## src/rtl/my_tb_pkg.sv

```systemverilog
// ============================================================================
// Module      : my_tb_pkg
// Description : Shared types and default parameters for the reset sequencer.
// Revision    : 1.0 - initial release
// ============================================================================
`default_nettype none

package my_tb_pkg;

  typedef enum logic [1:0] {
    S_RESET   = 2'd0,
    S_HOLD    = 2'd1,
    S_RELEASE = 2'd2,
    S_DONE    = 2'd3
  } rst_seq_state_e;

  localparam int C_DEF_SYNC_STAGES = 2;
  localparam int C_DEF_HOLD_CYCLES = 16;
  localparam int C_DEF_GAP_CYCLES  = 4;
  localparam int C_DEF_NUM_STAGES  = 3;

endpackage

`default_nettype wire

```

## src/rtl/my_reset_sync.sv

```systemverilog
// ============================================================================
// Module      : my_reset_sync
// Description : Asynchronous-assert, synchronous-deassert reset synchroniser.
// Revision    : 1.0 - initial release
// ============================================================================
`default_nettype none

module my_reset_sync #(
  parameter int SYNC_STAGES = 2
) (
  input  logic clk,
  input  logic rst,
  output logic rst_sync
);

  logic [SYNC_STAGES-1:0] r_sync;

  always_ff @(posedge clk or posedge rst) begin
    if (rst) begin
      r_sync <= '1;
    end else begin
      r_sync <= {r_sync[SYNC_STAGES-2:0], 1'b0};
    end
  end

  assign rst_sync = r_sync[SYNC_STAGES-1];

endmodule

`default_nettype wire

```

## src/rtl/my_reset_sequencer.sv

```systemverilog
// ============================================================================
// Module      : my_reset_sequencer
// Description : Synchronises raw reset, holds, then releases reset domains in
//               order with a fixed gap; soft reset replays the sequence.
// Revision    : 1.0 - initial release
// ============================================================================
`default_nettype none

module my_reset_sequencer
  import my_tb_pkg::*;
#(
  parameter int SYNC_STAGES = C_DEF_SYNC_STAGES,
  parameter int HOLD_CYCLES = C_DEF_HOLD_CYCLES,
  parameter int GAP_CYCLES  = C_DEF_GAP_CYCLES,
  parameter int NUM_STAGES  = C_DEF_NUM_STAGES
) (
  input  logic                              clk,
  input  logic                              rst,
  input  logic                              sw_rst_req,
  output logic [NUM_STAGES-1:0]             stage_rst_n,
  output logic                              rst_done,
  output logic                              busy,
  output logic [$clog2(NUM_STAGES+1)-1:0]   cur_stage
);

  localparam int C_CNT_MAX = (HOLD_CYCLES > GAP_CYCLES) ? HOLD_CYCLES : GAP_CYCLES;
  localparam int C_CNT_W   = $clog2(C_CNT_MAX + 1);
  localparam int C_STG_W   = $clog2(NUM_STAGES + 1);

  localparam logic [C_CNT_W-1:0]    C_HOLD_LAST  = C_CNT_W'(HOLD_CYCLES - 1);
  localparam logic [C_CNT_W-1:0]    C_GAP_LAST   = C_CNT_W'(GAP_CYCLES - 1);
  localparam logic [C_CNT_W-1:0]    C_CNT_ONE    = C_CNT_W'(1);
  localparam logic [C_STG_W-1:0]    C_STG_ONE    = C_STG_W'(1);
  localparam logic [C_STG_W-1:0]    C_LAST_STAGE = C_STG_W'(NUM_STAGES - 1);
  localparam logic [NUM_STAGES-1:0] C_LSB        = NUM_STAGES'(1);

  if (SYNC_STAGES < 2 || SYNC_STAGES > 4) begin : g_chk_sync
    $error("SYNC_STAGES must be in 2..4");
  end
  if (HOLD_CYCLES < 1) begin : g_chk_hold
    $error("HOLD_CYCLES must be at least 1");
  end
  if (GAP_CYCLES < 1) begin : g_chk_gap
    $error("GAP_CYCLES must be at least 1");
  end
  if (NUM_STAGES < 1 || NUM_STAGES > 8) begin : g_chk_num
    $error("NUM_STAGES must be in 1..8");
  end

  logic                  w_rst_sync;
  rst_seq_state_e        r_state, w_state;
  logic [C_CNT_W-1:0]    r_cnt, w_cnt;
  logic [NUM_STAGES-1:0] r_stage_rst_n, w_stage_rst_n;
  logic [C_STG_W-1:0]    r_cur_stage, w_cur_stage;
  logic                  r_rst_done, w_rst_done;
  logic                  r_busy, w_busy;

  my_reset_sync #(
    .SYNC_STAGES (SYNC_STAGES)
  ) u_reset_sync (
    .clk      (clk),
    .rst      (rst),
    .rst_sync (w_rst_sync)
  );

  always_ff @(posedge clk or posedge rst) begin
    if (rst) begin
      r_state       <= S_RESET;
      r_cnt         <= '0;
      r_stage_rst_n <= '0;
      r_cur_stage   <= '0;
      r_rst_done    <= 1'b0;
      r_busy        <= 1'b1;
    end else begin
      r_state       <= w_state;
      r_cnt         <= w_cnt;
      r_stage_rst_n <= w_stage_rst_n;
      r_cur_stage   <= w_cur_stage;
      r_rst_done    <= w_rst_done;
      r_busy        <= w_busy;
    end
  end

  always_comb begin
    w_state       = r_state;
    w_cnt         = r_cnt;
    w_stage_rst_n = r_stage_rst_n;
    w_cur_stage   = r_cur_stage;
    w_rst_done    = r_rst_done;
    w_busy        = r_busy;

    case (r_state)
      S_RESET: begin
        if (!w_rst_sync) begin
          w_state = S_HOLD;
          w_cnt   = '0;
        end
      end
      S_HOLD: begin
        if (r_cnt == C_HOLD_LAST) begin
          w_stage_rst_n = (r_stage_rst_n << 1) | C_LSB;
          w_cur_stage   = r_cur_stage + C_STG_ONE;
          w_cnt         = '0;
          if (NUM_STAGES == 1) begin
            w_state    = S_DONE;
            w_rst_done = 1'b1;
            w_busy     = 1'b0;
          end else begin
            w_state = S_RELEASE;
          end
        end else begin
          w_cnt = r_cnt + C_CNT_ONE;
        end
      end
      S_RELEASE: begin
        if (r_cnt == C_GAP_LAST) begin
          // Releases are a thermometer code, so shifting in a 1 frees the next domain.
          w_stage_rst_n = (r_stage_rst_n << 1) | C_LSB;
          w_cur_stage   = r_cur_stage + C_STG_ONE;
          w_cnt         = '0;
          if (r_cur_stage == C_LAST_STAGE) begin
            w_state    = S_DONE;
            w_rst_done = 1'b1;
            w_busy     = 1'b0;
          end
        end else begin
          w_cnt = r_cnt + C_CNT_ONE;
        end
      end
      default: begin
        w_state = S_DONE;
      end
    endcase

    // Soft reset outranks any release due on the same edge.
    if (sw_rst_req && (r_state != S_RESET)) begin
      w_state       = S_HOLD;
      w_cnt         = '0;
      w_stage_rst_n = '0;
      w_cur_stage   = '0;
      w_rst_done    = 1'b0;
      w_busy        = 1'b1;
    end
  end

  assign stage_rst_n = r_stage_rst_n;
  assign rst_done    = r_rst_done;
  assign busy        = r_busy;
  assign cur_stage   = r_cur_stage;

endmodule

`default_nettype wire

```

## config.mk

```make
export PLATFORM = ihp-sg13g2
export DESIGN_NAME = my_reset_sequencer
export DESIGN_NICKNAME = d
export VERILOG_FILES = /design/src/rtl/my_tb_pkg.sv /design/src/rtl/my_reset_sync.sv /design/src/rtl/my_reset_sequencer.sv
export SDC_FILE = /design/constraint.sdc
export NUM_CORES = 1
export LEC_CHECK = 0
export BUFFER_PORTS_ARGS = -buffer_cell sg13g2_buf_1
export CAP_MARGIN = 20
export CELL_PAD_IN_SITES_DETAIL_PLACEMENT = 1
export CELL_PAD_IN_SITES_GLOBAL_PLACEMENT = 1
export CORE_AREA = 20 20 83 86
export CTS_CLUSTER_SIZE = 4
export DETAILED_ROUTE_END_ITERATION = 6
export DIE_AREA = 0 0 103 106
export GPL_TIMING_DRIVEN = 0
export PLACE_DENSITY_LB_ADDON = 0.25
export REMOVE_ABC_BUFFERS = 1
export SLEW_MARGIN = 20
export SYNTH_ARGS = -nofsm -noshare
export SYNTH_HDL_FRONTEND = slang
export SYNTH_SLANG_ARGS = --single-unit
```

## constraint.sdc

```tcl
create_clock -name clk -period 1.16 [get_ports clk]
set_clock_uncertainty 0.15 [all_clocks]
set_input_delay 0.348 -clock clk [delete_from_list [all_inputs] [get_ports clk]]
set_output_delay 0.348 -clock clk [all_outputs]
set_load 0.05 [all_outputs]
```

## ihp-sg13g2_excerpts/config.mk

```make
# Excerpt of ihp-sg13g2/config.mk
# A value set with ?= is a default, which the design's own settings replace.
export DONT_USE_CELLS += \
sg13g2_lgcp_1 \
sg13g2_sighold \
sg13g2_slgcp_1 \
sg13g2_dfrbp_2
export MIN_ROUTING_LAYER    ?= Metal2
export MAX_ROUTING_LAYER    ?= Metal5
```

## ihp-sg13g2_excerpts/tech.lef

```lef
# Excerpt of ihp-sg13g2/lef/sg13g2_tech.lef
LAYER Metal1
  TYPE ROUTING ;
  DIRECTION HORIZONTAL ;
  PITCH 0.42 ;
  WIDTH 0.16 ;
END Metal1
LAYER Metal2
  TYPE ROUTING ;
  DIRECTION VERTICAL ;
  PITCH 0.48 ;
  WIDTH 0.20 ;
END Metal2
LAYER Metal3
  TYPE ROUTING ;
  DIRECTION HORIZONTAL ;
  PITCH 0.42 ;
  WIDTH 0.20 ;
END Metal3
LAYER Metal4
  TYPE ROUTING ;
  DIRECTION VERTICAL ;
  PITCH 0.48 ;
  WIDTH 0.20 ;
END Metal4
LAYER Metal5
  TYPE ROUTING ;
  DIRECTION HORIZONTAL ;
  PITCH 0.42 ;
  WIDTH 0.20 ;
END Metal5
# Excerpt of ihp-sg13g2/lef/sg13g2_stdcell.lef
SITE CoreSite
  CLASS CORE ;
  SIZE 0.48 BY 3.78 ;
END CoreSite
```

## ihp-sg13g2_excerpts/setRC.tcl

```tcl
# Excerpt of ihp-sg13g2/setRC.tcl
# Resistance in kohm and capacitance in pF, per um of wire. Final timing uses extracted values instead.
set_layer_rc -layer Metal2 -resistance 2.53519E-03 -capacitance 1.69121E-04
set_layer_rc -layer Metal3 -resistance 1.54329E-03 -capacitance 1.82832E-04
set_layer_rc -layer Metal4 -resistance 6.31424E-04 -capacitance 1.66454E-04
set_layer_rc -layer Metal5 -resistance 6.84051E-04 -capacitance 8.57431E-05
set_wire_rc -signal -resistance 2.07259E-03 -capacitance 1.73072E-04
set_wire_rc -clock -resistance 2.48603E-03 -capacitance 1.44812E-04
```

## ihp-sg13g2_excerpts/cells.lib

```liberty
/* An excerpt, not the whole library; the values are those that the flow read. Cells: for some kinds
   of gate, the type with the most total area after synthesis (run 1). It also covers part of the
   worst setup path after synthesis (run 1). Some of that path's arcs have their delay table, with
   only the index points near the path's slews and loads. Of an arc's conditions, only those that
   set its delay on the path are kept. Other cells, attributes and tables are omitted. */
/* ihp-sg13g2/lib/sg13g2_stdcell_typ_1p20V_25C.lib */
library (sg13g2_stdcell_typ_1p20V_25C) {
  delay_model : table_lookup;
  capacitive_load_unit (1,pf);
  leakage_power_unit : "1pW";
  time_unit : "1ns";
  voltage_unit : "1V";
  input_threshold_pct_fall : 50;
  input_threshold_pct_rise : 50;
  nom_temperature : 25;
  nom_voltage : 1.2;
  output_threshold_pct_fall : 50;
  output_threshold_pct_rise : 50;
  slew_lower_threshold_pct_fall : 20;
  slew_lower_threshold_pct_rise : 20;
  slew_upper_threshold_pct_fall : 80;
  slew_upper_threshold_pct_rise : 80;
  operating_conditions (sg13g2_stdcell_typ_1p20V_25C) {
    process : 1;
    temperature : 25;
    voltage : 1.2;
  }
  lu_table_template (TIMING_DELAY_7x7ds1) {
    variable_1 : input_net_transition;
    variable_2 : total_output_net_capacitance;
  }
  cell (sg13g2_a21oi_2) {
    area : 14.5152;
    pin (Y) {
      direction : "output";
      function : "!((A1*A2)+B1)";
      timing () {
        related_pin : "B1";
        timing_sense : negative_unate;
        timing_type : combinational;
        when : "(A1 * !A2)";
        cell_fall (TIMING_DELAY_7x7ds1) {
          index_1 ("0.0186, 0.0966, 0.174");
          index_2 ("0.001, 0.0468, 0.078");
          values ( \
            "0.0200406, 0.0739098, 0.108519", \
            "0.0394624, 0.119988, 0.157618", \
            "0.0497939, 0.154382, 0.198627" \
          );
        }
      }
    }
    pin (A1) {
      direction : "input";
      capacitance : 0.00581304;
    }
    pin (A2) {
      direction : "input";
      capacitance : 0.00608028;
    }
    pin (B1) {
      direction : "input";
      capacitance : 0.00564011;
    }
  }
  cell (sg13g2_a221oi_1) {
    area : 14.5152;
    pin (Y) {
      direction : "output";
      function : "!((A1*A2)+(B1*B2)+C1)";
      timing () {
        related_pin : "C1";
        timing_sense : negative_unate;
        timing_type : combinational;
        when : "(!A1 * !A2 * B1 * !B2)";
        cell_rise (TIMING_DELAY_7x7ds1) {
          index_1 ("0.0186, 0.0966");
          index_2 ("0.001, 0.0234, 0.039");
          values ( \
            "0.0608354, 0.227885, 0.341697", \
            "0.0892334, 0.26018, 0.37449" \
          );
        }
      }
    }
    pin (A1) {
      direction : "input";
      capacitance : 0.00296655;
    }
    pin (A2) {
      direction : "input";
      capacitance : 0.00300247;
    }
    pin (B1) {
      direction : "input";
      capacitance : 0.00292453;
    }
    pin (B2) {
      direction : "input";
      capacitance : 0.00302059;
    }
    pin (C1) {
      direction : "input";
      capacitance : 0.0028559;
    }
  }
  cell (sg13g2_buf_2) {
    area : 9.072;
    pin (X) {
      direction : "output";
      function : "A";
      timing () {
        related_pin : "A";
        timing_sense : positive_unate;
        timing_type : combinational;
        cell_fall (TIMING_DELAY_7x7ds1) {
          index_1 ("0.0186, 0.0966");
          index_2 ("0.001, 0.0468");
          values ( \
            "0.0610477, 0.122568", \
            "0.0973287, 0.160149" \
          );
        }
      }
    }
    pin (A) {
      direction : "input";
      capacitance : 0.00261926;
    }
  }
  cell (sg13g2_dfrbpq_1) {
    area : 48.9888;
    cell_leakage_power : 510.516;
    pin (Q) {
      direction : "output";
      function : "IQ";
    }
    pin (CLK) {
      direction : "input";
      capacitance : 0.00276968;
    }
    pin (D) {
      direction : "input";
      capacitance : 0.00141962;
    }
    pin (RESET_B) {
      direction : "input";
      capacitance : 0.00508666;
    }
    ff (IQ,IQN) {
      clear : "RESET_B'";
      clocked_on : "CLK";
      next_state : "D";
    }
  }
  cell (sg13g2_inv_1) {
    area : 5.4432;
    cell_leakage_power : 63.0032;
    pin (Y) {
      direction : "output";
      function : "!(A)";
      timing () {
        related_pin : "A";
        timing_sense : negative_unate;
        timing_type : combinational;
        cell_rise (TIMING_DELAY_7x7ds1) {
          index_1 ("0.0186, 0.0966");
          index_2 ("0.001, 0.0234, 0.039");
          values ( \
            "0.0205647, 0.0848969, 0.128137", \
            "0.0398334, 0.127379, 0.172342" \
          );
        }
      }
    }
    pin (A) {
      direction : "input";
      capacitance : 0.00286745;
    }
  }
  cell (sg13g2_mux2_1) {
    area : 18.144;
    cell_leakage_power : 246.339;
    pin (X) {
      direction : "output";
      function : "(!S*A0)+(S*A1)";
      timing () {
        related_pin : "S";
        timing_sense : negative_unate;
        timing_type : combinational;
        when : "(A0 * !A1)";
        cell_fall (TIMING_DELAY_7x7ds1) {
          index_1 ("0.0966, 0.174, 0.3294");
          index_2 ("0.001, 0.0234");
          values ( \
            "0.171992, 0.237997", \
            "0.193266, 0.259153", \
            "0.223782, 0.289763" \
          );
        }
      }
    }
    pin (A0) {
      direction : "input";
      capacitance : 0.00278055;
    }
    pin (A1) {
      direction : "input";
      capacitance : 0.00288461;
    }
    pin (S) {
      direction : "input";
      capacitance : 0.00505031;
    }
  }
  cell (sg13g2_nor3_1) {
    area : 9.072;
    cell_leakage_power : 95.0841;
    pin (Y) {
      direction : "output";
      function : "!(A+B+C)";
    }
    pin (A) {
      direction : "input";
      capacitance : 0.00301098;
    }
    pin (B) {
      direction : "input";
      capacitance : 0.00302226;
    }
    pin (C) {
      direction : "input";
      capacitance : 0.00289876;
    }
  }
  cell (sg13g2_o21ai_1) {
    area : 9.072;
    cell_leakage_power : 126.64;
    pin (Y) {
      direction : "output";
      function : "!((A1+A2)*B1)";
    }
    pin (A1) {
      direction : "input";
      capacitance : 0.00337155;
    }
    pin (A2) {
      direction : "input";
      capacitance : 0.0033406;
    }
    pin (B1) {
      direction : "input";
      capacitance : 0.00320963;
    }
  }
}
```

### After elaboration in Yosys (flattened, before gate mapping)

Index checks and enable logic that the tools add are counted.

* register bits after elaboration: 16
* output and inout bits: 7
* word-level logic and storage cells: 57

* add/sub/neg operators: 2
* eq/ne operators: 9
* muxes and demuxes: 27
* reduce and logical (&&, ||, !) cells: 12

Operators with widths (count)
* $mux W5: 4
* $mux W2: 8
* $pmux W5 S3: 1
* $ne A3 B3 Y1 const B: 4
* $mux W3: 3
* $mux W1: 8
* $reduce_bool A2 Y1: 4
* $pmux W2 S3: 1
* $pmux W3 S2: 1
* $reduce_and A3 Y1: 2
* $add A5 B1 Y5 const B: 1
* $eq A5 B2 Y1 const B: 1
* $eq A5 B4 Y1 const B: 1
* $eq A2 B2 Y1 const B: 2
* $pmux W2 S2: 1
* $reduce_and A4 Y1: 1
* $reduce_bool A4 Y1: 1
* $reduce_bool A3 Y1: 1
* $add A2 B1 Y2 const B: 1
* $eq A2 B1 Y1 const B: 1
* $logic_not A2 Y1: 1
* $reduce_and A2 Y1: 1
* $logic_and A1 B1 Y1: 1

### Logic depth before layout (Yosys ltp)

Gate-level depths: netlist (run 1).

* depth in word-level cells: 5
* depth in mapped cells: 5
* gate-level depth less buffers: 4

### By module

From an unflattened synthesis (run 1), not the netlist that was laid out.

* cells, all modules: 112
* area, all modules: 1663.7 µm²

By module, submodules not included
* my_reset_sequencer: instances 1, cells each 107, area an instance 1544.0 µm²
* my_reset_sync: instances 1, cells each 5, area an instance 119.8 µm²

### Worst setup path after synthesis (run 1)

No wires, ideal clock.

* path type: input-to-reg
* from: input sw_rst_req
* to: register r_cur_stage[0], in the netlist cur_stage[0]
* setup time: 0.124 ns
* arrival: 0.983 ns
* required time: 0.886 ns
* slack: -0.097 ns
* stages on the path: 5
* cells stage by stage: buf_2 -> inv_1 -> a21oi_2 -> a221oi_1 -> mux2_1

* longest elaborated chain between the ends: 3
* elaborated cells between the ends (all ways): 6

Ends and longest elaborated chain
* start: declaration: RTL line my_reset_sequencer.sv:19 `input logic sw_rst_req,`
* $logic_and A1 B1 Y1 (*): RTL line my_reset_sequencer.sv:136 `if (sw_rst_req && (r_state != S_RESET)) begin`
* $ne A3 B3 Y1 (no line) / $reduce_bool A3 Y1 (equally long branches)
* $reduce_and A3 Y1 (no line)
* end signal: assignment: RTL line my_reset_sequencer.sv:78 `r_cur_stage <= w_cur_stage;`
* end: declaration: RTL line my_reset_sequencer.sv:54 `logic [C_STG_W-1:0] r_cur_stage, w_cur_stage;`

Every way passes the cells marked *; elsewhere a longest branch is shown, timed or not.
A chain may end at the register's enable or synchronous reset.

### Worst setup path after layout (run 1)

* from: register r_state[1]
* to: register r_cur_stage[0], in the netlist cur_stage[0]

* longest elaborated chain between the ends: 4
* elaborated cells between the ends (all ways): 10

Ends and longest elaborated chain
* start: declaration: RTL line my_reset_sequencer.sv:51 `rst_seq_state_e r_state, w_state;`
* start signal: assignment: RTL line my_reset_sequencer.sv:75 `r_state <= w_state;`
* $reduce_bool A2 Y1: RTL line my_reset_sequencer.sv:136
* $logic_and A1 B1 Y1: RTL line my_reset_sequencer.sv:136
* $ne A3 B3 Y1 (no line) / $reduce_bool A3 Y1 (equally long branches)
* $reduce_and A3 Y1 (no line)

Parallel ways exist; a longest one is shown, timed or not.

### Use of the excerpt's cells after synthesis (run 1)

Instances and area
* dfrbpq_1: count 16, area of all instances 783.8 µm²
* nor3_1: count 9, area of all instances 81.6 µm²
* inv_1: count 10, area of all instances 54.4 µm²
* mux2_1: count 3, area of all instances 54.4 µm²
* o21ai_1: count 6, area of all instances 54.4 µm²
* a221oi_1: count 2, area of all instances 29.0 µm²
* a21oi_2: count 1, area of all instances 14.5 µm²
* buf_2: count 1, area of all instances 9.1 µm²
* other types (19): count 46, area of all instances 462.6 µm²
* total: count 94, area of all instances 1544.0 µm²

### Cell delays on the worst setup path before layout (run 1)

No wires, ideal clock.

* path type: input-to-reg
* input arrival: 0.3480 ns

Arcs
* buf_2: timing arc A to X, edge in and out fall to fall, input slew 0.0000 ns, fanout 10, load capacitance 0.0288 pF, arc delay 0.0895 ns, output arrival 0.4375 ns
* inv_1: timing arc A to Y, edge in and out fall to rise, input slew 0.0555 ns, fanout 2, load capacitance 0.0087 pF, arc delay 0.0556 ns, output arrival 0.4931 ns
* a21oi_2: timing arc B1 to Y, edge in and out rise to fall, input slew 0.0497 ns, fanout 7, load capacitance 0.0197 pF, arc delay 0.0542 ns, output arrival 0.5473 ns
* a221oi_1: timing arc C1 to Y, edge in and out fall to rise, input slew 0.0858 ns, fanout 4, load capacitance 0.0184 pF, arc delay 0.2176 ns, output arrival 0.7649 ns
* mux2_1: timing arc S to X, edge in and out rise to fall, input slew 0.2951 ns, fanout 1, load capacitance 0.0014 pF, arc delay 0.2183 ns, output arrival 0.9832 ns

* arrival: 0.9832 ns
* required time: 0.8861 ns
* slack: -0.0971 ns

==> impl_metrics.py, run 1 <==
metrics = {
    "grt": {
        "antenna_found_initial": 0,
        "grt_usage_pct": 4.15,
        "grt_max_degree": 9,
        "grt_remaining_overflow": 0,
        "grt_pass1_vias": 796,
        "grt_pass1_wl_mm": 4.77,
    },
    "clock_tree": {
        "clkSinkCount": 16,
        "cts_max_level": 2,
        "clk_latency_ns": 0.20,
        "cts_buffers": 5,
        "cts_hold_buffers": 0,
        "cts_buffer_depth": 2,
        "cts-root-buf": "buf_2",
        "clkTransAtPathRegs_ns": 0.05,
        "cts_tree": "done",
    },
    "floorplanning": {
        "die_y_um": 106,
        "fp-row-count": 16,
        "core_region_area_um2": 3770,
        "initial_core_util_pct": 40.9,
        "dieArea_um2": 10900,
        "num_tap_cells": 0,
        "die-width_um": 103,
        "pin_count": 10,
    },
    "sta": {
        "rsz0062_at_grt": "yes",
        "report.final.slew_viol_count": 0,
        "worstMarginPinSlew_ns": 0.247,
        "setup_violations": 0,
        "fmax_ghz": 0.897,
        "finalCriticalPeriod_ns": 1.12,
        "slew_headroom_pct": 90.2,
        "fin_setup_tns_ns": 0,
        "drv_fanout": 0,
        "final.period_utilization_pct": 96.1,
        "finalHoldViolCount": 0,
    },
    "place": {
        "placed_area_um2": 1610,
        "hpwlAfterDp_mm": 2.11,
        "gp_congestion": 0.473,
        "port_buffers": 9,
    },
    "cells_and_area": {
        "num_antenna_cells": 0,
        "drive_above_1_share_pct": 19.8,
        "layout_common_cells": "buf_1, dfrbpq_1, buf_2",
        "final_common_cell": "buf_1",
        "syn2layout_area_growth_pct": 15.4,
        "final_area_um2": 1780,
        "fillers": 275,
        "fin_nets": 126,
    },
    "drt": {
        "dr.first_iter.drc_count": 55,
        "wl_metal4_um": 123,
        "wl_metal3_mm": 1.29,
        "vias_per_cell": 6.23,
        "vias": 754,
        "totalWireLength_mm": 2.98,
        "drtAntennaViolNets": 0,
        "wl_per_cell_um": 24.6,
        "wirelength_metal2_mm": 1.56,
        "first_pass_iters": 4,
        "remaining_drc_errors": 0,
    },
    "outcome": {
        "status": "complete, no violations",
    },
    "critical_path": {
        "crit_chain": "buf_8 -> nor2b_2 -> a221oi_1 -> buf_2 -> mux2_1",
        "crit_type": "reg2reg",
        "arrival_ns": 1.04,
        "cp-end-kind": "flip-flop",
        "crit_family": "buffers and inverters",
        "path_max_fanout": 8,
        "slowest_stage": "dfrbpq_2",
        "cp.depth": 5,
        "r2r_cells": 5,
        "crit_required_ns": 1.09,
        "critPathLaunchType": "flip-flop",
        "critPathMaxStageDelay_ns": 0.21,
        "worst-path-buf-inv": 2,
    },
    "yosys": {
        "synth_area_leaders": "dfrbpq_1, nor3_1, nor2_1",
        "synth_top_area_share_pct": 50.8,
        "synth_area_per_cell_um2": 16.4,
        "syn_area_um2": 1540,
        "synth_seq_area_share_pct": 50.8,
        "netlist-cell-type-count": 27,
        "ys_warn_count": 1,
        "syn-instance-count": 94,
        "yosysTopAreaCell": "dfrbpq_1",
        "ys_ff_latch": 16,
    },
    "power": {
        "leakage_nw": 119,
        "ir_worst_vdd_uv": 2120,
        "power.density_nw_per_um2": 602,
    },
    "min_path": {
        "hp-class": "reg2reg",
        "whs_path_depth": 0,
    },
    "flow_run": {
        "maxCapViolations": 0,
    },
}
-- cell families (layout without fill, tap and decap cells) --
family / after synthesis / count (layout) / share of synthesized area [%]
flops: 16 / 16 / 50.8
buf+inv: 12 / 39 / 5.64
xor+xnor: 1 / 1 / 0.940
mux: 3 / 3 / 3.53
other cells: 1 / 1 / 0.470
compound gates: 19 / 19 / 13.3
simple gates: 42 / 42 / 25.4
-- per-stage QoR --
step | setup WS [ns] | utilization [%] | total power, mW | instances | hold WS (ns)
after floorplan | 0.0158 | - | 0.838 | 92 | 0.0336
after global placement | -0.317 | 41.8 | 0.859 | 101 | 0.0363
after detailed placement | -0.251 | 42.5 | 0.864 | 105 | 0.0377
after CTS | 0.000769 | 45.0 | 1.08 | 114 | 0.0513
after global routing | -0.0361 | 47.2 | 1.12 | 121 | 0.0588
final | 0.0447 | 47.2 | 1.07 | 121 | 0.0491
-- flip-flops by register name, indices dropped and copies added, names as in the netlist --
signal,flops
busy,1
cur_stage,2
r_cnt,5
r_state,2
rst_done,1
stage_rst_n,3
u_reset_sync.r_sync,2
-- per-layer routing --
layer,vias to the layer above,track usage (%),share of wire [%]
Metal5,-,0,0
Metal2,337,10.3,52
Metal4,0,0.184,4.1
Metal3,23,6.68,43
Metal1,394,-,-
-- report_power, final --
part	internal (mW)	switching [mW]	total (mW)
Sequential	0.765	0.0142	0.779
Clock	0.0852	0.126	0.212
Combinational	0.0272	0.0540	0.0812
-- cell usage after synthesis --
cell type   n
dfrbpq_1   16
inv_1      10
nor3_1      9
nor2_1      8
nor2b_1     6
o21ai_1     6
a21oi_1     5
a21o_1      4
nand2_1     4
nand3_1     4
mux2_1      3
nor4_1      3
a221oi_1    2
a21oi_2     1
a22oi_1     1
and2_1      1
and4_1      1
buf_2       1
buf_8       1
nand2_2     1
nand2b_1    1
nand4_1     1
nor4_2      1
or2_1       1
or4_1       1
tiehi       1
xnor2_1     1
-- repair_timing --
action / in CTS / in global routing
setup buffers: 4 / 7
pin swaps: 3 / 1
resized for setup: 7 / 10
endpoints found under the setup margin: 10 / 20
-- worst reg2reg max path, stage by stage, from the launching register on --
cell      delay, ns
dfrbpq_2       0.21
buf_8          0.09
nor2b_2        0.10
a221oi_1       0.15
buf_2          0.14
mux2_1         0.16
-- area by class of cell --
cell class	count	area, um2	share of cell area (%)
Tie cell	1	7.26	0.407
Clock buffer	5	45.4	2.55
Timing Repair Buffer	24	200	11.2
Sequential cell	16	795	44.6
Inverter	10	58.1	3.26
Multi-Input combinational cell	65	677	38.0
-- worst paths after layout --
kind                                         from                      to  slack [ns]
max                                    r_state[1]            cur_stage[0]        0.04
min                        u_reset_sync.r_sync[0]  u_reset_sync.r_sync[1]        0.05
max reg2reg                            r_state[1]            cur_stage[0]        0.04
min reg2reg                u_reset_sync.r_sync[0]  u_reset_sync.r_sync[1]        0.05
max in group asynchronous                     rst            cur_stage[0]        0.14
min in group asynchronous                     rst            cur_stage[1]        0.23
No activity file was read; power rests on OpenSTA's default activity.
==> run 2: changes to the inputs <==
- CAP_MARGIN: 20 -> unset
- CORE_AREA: 20 20 83 86 -> unset
- CORE_MARGIN: unset -> 20
- CORE_UTILIZATION: unset -> 41
- DIE_AREA: 0 0 103 106 -> unset
- GPL_ROUTABILITY_DRIVEN: unset -> 0
- SYNTH_HIERARCHICAL: unset -> 1
==> impl_metrics.py, run 2 <==
metrics = {
    "outcome": {
        "status": "finished, violations left",
        "violations": "negative setup slack",
    },
    "critical_path": {
        "cp-end-kind": "flip-flop",
        "critPathMaxStageDelay_ns": 0.21,
        "critPathLaunchType": "flip-flop",
        "slowest_stage": "dfrbpq_2",
        "path_max_fanout": 4,
        "crit_family": "buffers and inverters",
        "arrival_ns": 1.20,
        "crit_required_ns": 1.08,
        "regToRegSetupSlack_ns": -0.12,
        "crit_chain": "nand3_1 -> buf_1 -> buf_2 -> nor4_2 -> o21ai_1 -> buf_1 -> a21oi_1 -> o21ai_1",
        "crit_type": "reg2reg",
        "worst-path-buf-inv": 3,
    },
    "cells_and_area": {
        "drive_above_1_share_pct": 21.4,
        "layout_common_cells": "buf_1, o21ai_1, buf_2, nand2_1, dfrbpq_1",
        "num_antenna_cells": 0,
        "finish.utilization_pct": 50.8,
        "largest_register_ffs": 5,
        "final_area_um2": 1950,
        "final_common_cell": "buf_1",
        "syn2layout_area_growth_pct": 16.9,
        "fillers": 277,
        "fin_nets": 150,
        "top_register": "r_cnt",
    },
    "grt": {
        "grt_usage_pct": 4.82,
        "antenna_found_initial": 0,
        "grt_max_degree": 9,
        "grt_pass1_wl_mm": 5.59,
        "grt_pass1_vias": 912,
        "grt_remaining_overflow": 0,
    },
    "power": {
        "leakage_nw": 111,
        "power.density_nw_per_um2": 518,
        "ir_worst_vdd_uv": 5440,
    },
    "yosys": {
        "synth_area_leaders": "dfrbpq_1, o21ai_1, a21oi_1",
        "synth_comb_area_leader": "simple AND/OR/NAND/NOR gates",
        "muxShareOfSynthArea_pct": 0,
        "syn_area_um2": 1660,
        "synth_xor_area_share_pct": 0,
        "yosysMostFrequentCell": "o21ai_1",
        "syn-instance-count": 112,
        "synth_seq_area_share_pct": 47.1,
        "synth_top_area_share_pct": 47.1,
        "synthFlopType": "dfrbpq_1",
        "synth_common_cells": "o21ai_1, dfrbpq_1, nand2_1, nor2_1",
        "ys_ff_latch": 16,
        "ys_warn_count": 4,
        "yosysTopAreaCell": "dfrbpq_1",
        "netlist-cell-type-count": 25,
        "synth_area_per_cell_um2": 14.9,
        "yosys.area_share.simple_pct": 23.7,
        "synth_compound_area_share_pct": 19.8,
    },
    "drt": {
        "vias": 862,
        "totalWireLength_mm": 3.41,
        "first_pass_iters": 4,
        "dr.first_iter.drc_count": 65,
        "vias_per_cell": 5.94,
        "wl_per_cell_um": 23.5,
        "remaining_drc_errors": 0,
        "drtAntennaViolNets": 0,
    },
    "place": {
        "port_buffers": 9,
        "dp_slack_ns": -0.301,
        "placed_area_um2": 1700,
        "hpwlAfterDp_mm": 2.41,
    },
    "sta": {
        "final.period_utilization_pct": 110,
        "rsz0062_at_grt": "yes",
        "setup_violations": 6,
        "report.final.slew_viol_count": 0,
        "slew_headroom_pct": 90.4,
        "drv_fanout": 0,
        "fmax_ghz": 0.784,
        "layout_setup_ws_ns": -0.116,
        "fin_setup_tns_ns": -0.357,
        "finalHoldViolCount": 0,
        "worstMarginPinSlew_ns": 0.241,
        "finalCriticalPeriod_ns": 1.28,
        "hold_slack_ns": 0.0563,
    },
    "min_path": {
        "hp-class": "reg2reg",
    },
    "clock_tree": {
        "cts_max_level": 2,
        "clk_latency_ns": 0.18,
        "clkTransAtPathRegs_ns": 0.05,
        "cts_hold_buffers": 0,
        "cts-root-buf": "buf_2",
        "cts_buffer_depth": 2,
        "clkSinkCount": 16,
        "cts_buffers": 5,
        "cts_tree": "done",
    },
    "flow_run": {
        "maxCapViolations": 0,
    },
    "floorplanning": {
        "fp-row-count": 16,
        "pin_count": 10,
        "num_tap_cells": 0,
        "die_y_um": 104,
        "initial_core_util_pct": 43.4,
        "dieArea_um2": 10800,
        "die-width_um": 104,
        "core_region_area_um2": 3830,
    },
}
-- run 2: routing by layer --
layer	GRT usage [%]	wire, um	up-vias
Metal1	-	-	456
Metal5	0	0	-
Metal4	0	68	0
Metal2	12.9	1920	396
Metal3	7.16	1410	10
-- run 2: layout make-up --
cell class / instances / area, um2 / share of cell area, %
clock buffer: 5 / 45.4 / 2.33
inverter: 10 / 59.9 / 3.08
multi-input combinational: 79 / 764 / 39.3
sequential: 16 / 797 / 41.0
tie: 1 / 7.26 / 0.373
timing repair buffer: 34 / 272 / 14.0
-- run 2: report_power, final --
group | internal, mW | switching, mW
clock network | 0.0852 | 0.119
logic | 0.0192 | 0.0302
registers | 0.749 | 0.00483
-- run 2: worst paths after layout --
kind,from,endpoint,cells after the start
setup reg to reg,r_cnt[1],cur_stage[1],8
min in group asynchronous,rst,u_reset_sync/r_sync[0],2
hold / removal,u_reset_sync/r_sync[0],u_reset_sync/r_sync[1],0
max in group asynchronous,rst,r_cnt[2],4
setup / recovery,r_cnt[1],cur_stage[1],8
hold reg to reg,u_reset_sync/r_sync[0],u_reset_sync/r_sync[1],0
-- run 2: cell families after synthesis --
kind of cell,after synthesis
buffers and inverters,16
other,1
and+or+nand+nor,44
DFF,16
AOI/OAI and AO/OA,35
-- run 2: what timing repair did --
item                                    CTS  global route
endpoints found under the hold margin     0             0
endpoints found under the setup margin   12            12
setup buffers                            17             3
resized for setup                        15             8
pin swaps                                 8             9
-- run 2: worst register-to-register path: cells and delay by family, from the launching register on --
| kind | cells | stage delay, ns |
|---|---|---|
| AOI/OAI and AO/OA | 3 | 0.28 |
| buffers and inverters | 3 | 0.28 |
| DFF | 1 | 0.21 |
| and+or+nand+nor | 2 | 0.26 |
-- run 2: per-stage QoR --
step                instances  power (mW)
CTS                       142        1.01
global placement          115       0.802
floorplan                 106       0.789
global route              145        1.04
detailed placement        124       0.805
finish                    145        1.01
==> run 3: changes to the inputs <==
- PLACE_DENSITY_LB_ADDON: 0.25 -> 0.1
==> impl_metrics.py, run 3 (synthesized netlist as in run 2, its figures left out) <==
metrics = {
    "sta": {
        "finalCriticalPeriod_ns": 1.28,
        "report.final.slew_viol_count": 0,
        "worstMarginPinSlew_ns": 0.230,
        "slew_headroom_pct": 90.8,
        "setup_violations": 7,
        "rsz0062_at_grt": "yes",
        "layout_setup_ws_ns": -0.119,
        "fmax_ghz": 0.782,
        "finalHoldViolCount": 0,
        "final.period_utilization_pct": 110,
        "drv_fanout": 0,
    },
    "floorplanning": {
        "dieArea_um2": 10800,
        "num_tap_cells": 0,
        "die-width_um": 104,
        "pin_count": 10,
        "core_region_area_um2": 3830,
        "die_y_um": 104,
        "fp-row-count": 16,
        "initial_core_util_pct": 43.4,
    },
    "grt": {
        "grt_util_metal4_pct": 0,
        "grt_usage_pct": 5.01,
        "grt_pass1_vias": 949,
        "top_usage_layer": "Metal2",
        "grt_util_metal3_pct": 7.23,
        "antenna_found_initial": 0,
        "grt_remaining_overflow": 0,
        "metal2_usage_pct": 13.7,
        "grt_pass1_wl_mm": 5.78,
        "grt_max_degree": 9,
    },
    "clock_tree": {
        "cts_hold_buffers": 0,
        "cts_tree": "done",
        "cts_max_level": 2,
        "cts_buffer_depth": 2,
        "cts-root-buf": "buf_2",
        "clk_latency_ns": 0.19,
        "cts_buffers": 5,
        "clkTransAtPathRegs_ns": 0.06,
        "clkSinkCount": 16,
    },
    "drt": {
        "wl_per_cell_um": 25.6,
        "wl_metal3_mm": 1.51,
        "first_pass_iters": 4,
        "vias_per_cell": 6.24,
        "drtAntennaViolNets": 0,
        "vias": 936,
        "wirelength_metal2_mm": 2.27,
        "remaining_drc_errors": 0,
        "totalWireLength_mm": 3.85,
        "wl_metal4_um": 66,
        "dr.first_iter.drc_count": 43,
    },
    "power": {
        "intPower_mw": 0.855,
        "leakage_nw": 104,
        "seqPwrFrac_pct": 74.1,
        "power.density_nw_per_um2": 486,
        "switchingPower_mw": 0.161,
        "switching_share_pct": 15.9,
        "power.share.clock_pct": 20.6,
        "p_total_mw": 1.02,
        "combPwrFrac_pct": 5.3,
        "ir_worst_vdd_uv": 1970,
    },
    "cells_and_area": {
        "layout_common_cells": "buf_1, o21ai_1, buf_2, dfrbpq_1, a21oi_1",
        "drive_above_1_share_pct": 25.3,
        "final_cells": 150,
        "syn2layout_area_growth_pct": 25.6,
        "multiInputGateArea_um2": 777,
        "final-seq-area_um2": 795,
        "final_common_cell": "buf_1",
        "largest_register_ffs": 5,
        "num_antenna_cells": 0,
        "fillers": 272,
        "top_register": "r_cnt",
        "fin_nets": 155,
    },
    "critical_path": {
        "crit_chain": "nand3_1 -> buf_2 -> buf_2 -> nor4_2 -> o21ai_1 -> or4_1 -> o21ai_1",
        "critPathMaxStageDelay_ns": 0.21,
        "cp-end-kind": "flip-flop",
        "arrival_ns": 1.18,
        "crit_type": "reg2reg",
        "crit_required_ns": 1.07,
        "critPathLaunchType": "flip-flop",
        "worst-path-buf-inv": 2,
        "path_max_fanout": 4,
        "slowest_stage": "dfrbpq_2",
        "crit_family": "simple AND/OR/NAND/NOR gates",
    },
    "place": {
        "port_buffers": 9,
        "dp.cells": 122,
        "hpwlAfterDp_mm": 2.37,
    },
    "flow_run": {
        "maxCapViolations": 0,
    },
    "outcome": {
        "status": "finished, violations left",
        "violations": "negative setup slack",
    },
    "min_path": {
        "hp-class": "reg2reg",
    },
}
[run 3: cell count changes in the layout (fill, tap and decap cells not counted)]
cell	previous run	this run
buf_16	0	1
buf_2	11	12
buf_4	2	1
buf_8	0	4
dfrbpq_1	9	10
dfrbpq_2	7	6
nand2_1	9	6
nand2_2	0	3
nand2b_1	7	6
nand2b_2	0	1
nor2b_1	5	6
nor2b_2	1	0
[run 3: stage by stage]
step / hold WS, ns / cell area (um2) / utilization [%] / setup TNS, ns / worst slack (ns)
6_report: 0.0511 / 2090 / 54.5 / -0.536 / -0.119
2_1_floorplan: 0.0336 / 1570 / - / -0.191 / -0.0602
3_5_place_dp: 0.0427 / 1690 / 44.1 / -3.43 / -0.376
5_1_grt: 0.0594 / 2090 / 54.5 / -0.994 / -0.190
4_1_cts: 0.0553 / 1990 / 52.0 / -0.234 / -0.0587
3_3_place_gp: 0.0383 / 1640 / 42.8 / -1.30 / -0.248
[run 3: area by class of cell]
| cell class | instances | area share (%) |
|---|---|---|
| Timing Repair Buffer | 39 | 19.4 |
| Clock buffer | 5 | 2.17 |
| Inverter | 10 | 2.86 |
| Sequential cell | 16 | 38.0 |
| Multi-Input combinational cell | 79 | 37.2 |
| Tie cell | 1 | 0.347 |
[run 3: final timing paths]
path / startpoint / endpoint / slack (ns) / cells past startpoint
max: r_cnt[1] / cur_stage[1] / -0.12 / 7
min: u_reset_sync/r_sync[0] / u_reset_sync/r_sync[1] / 0.05 / 0
max reg2reg: r_cnt[1] / cur_stage[1] / -0.12 / 7
min reg2reg: u_reset_sync/r_sync[0] / u_reset_sync/r_sync[1] / 0.05 / 0
max in group asynchronous: rst / cur_stage[0] / 0.09 / 4
min in group asynchronous: rst / u_reset_sync/r_sync[1] / 0.23 / 2
[run 3: power by group through the flow]
stage,combinational (mW),sequential (mW),clock [mW]
after detailed placement,0.0415,0.764,0
after global routing,0.0593,0.752,0.239
after global placement,0.0377,0.764,0
final,0.0536,0.753,0.209
after CTS,0.0496,0.753,0.216
after floorplan,0.0275,0.762,0
[run 3: metal layers]
layer | vias up | part of all wire (%)
Metal4 | 0 | 1.7
Metal5 | - | 0
Metal3 | 18 | 39
Metal2 | 450 | 59
Metal1 | 468 | -
[run 3: timing repair]
item / CTS / global route
endpoints found under the setup margin: 14 / 12
pin swaps: 6 / 11
gates cloned: 0 / 0
setup buffers: 17 / 7
gates resized for setup: 23 / 16
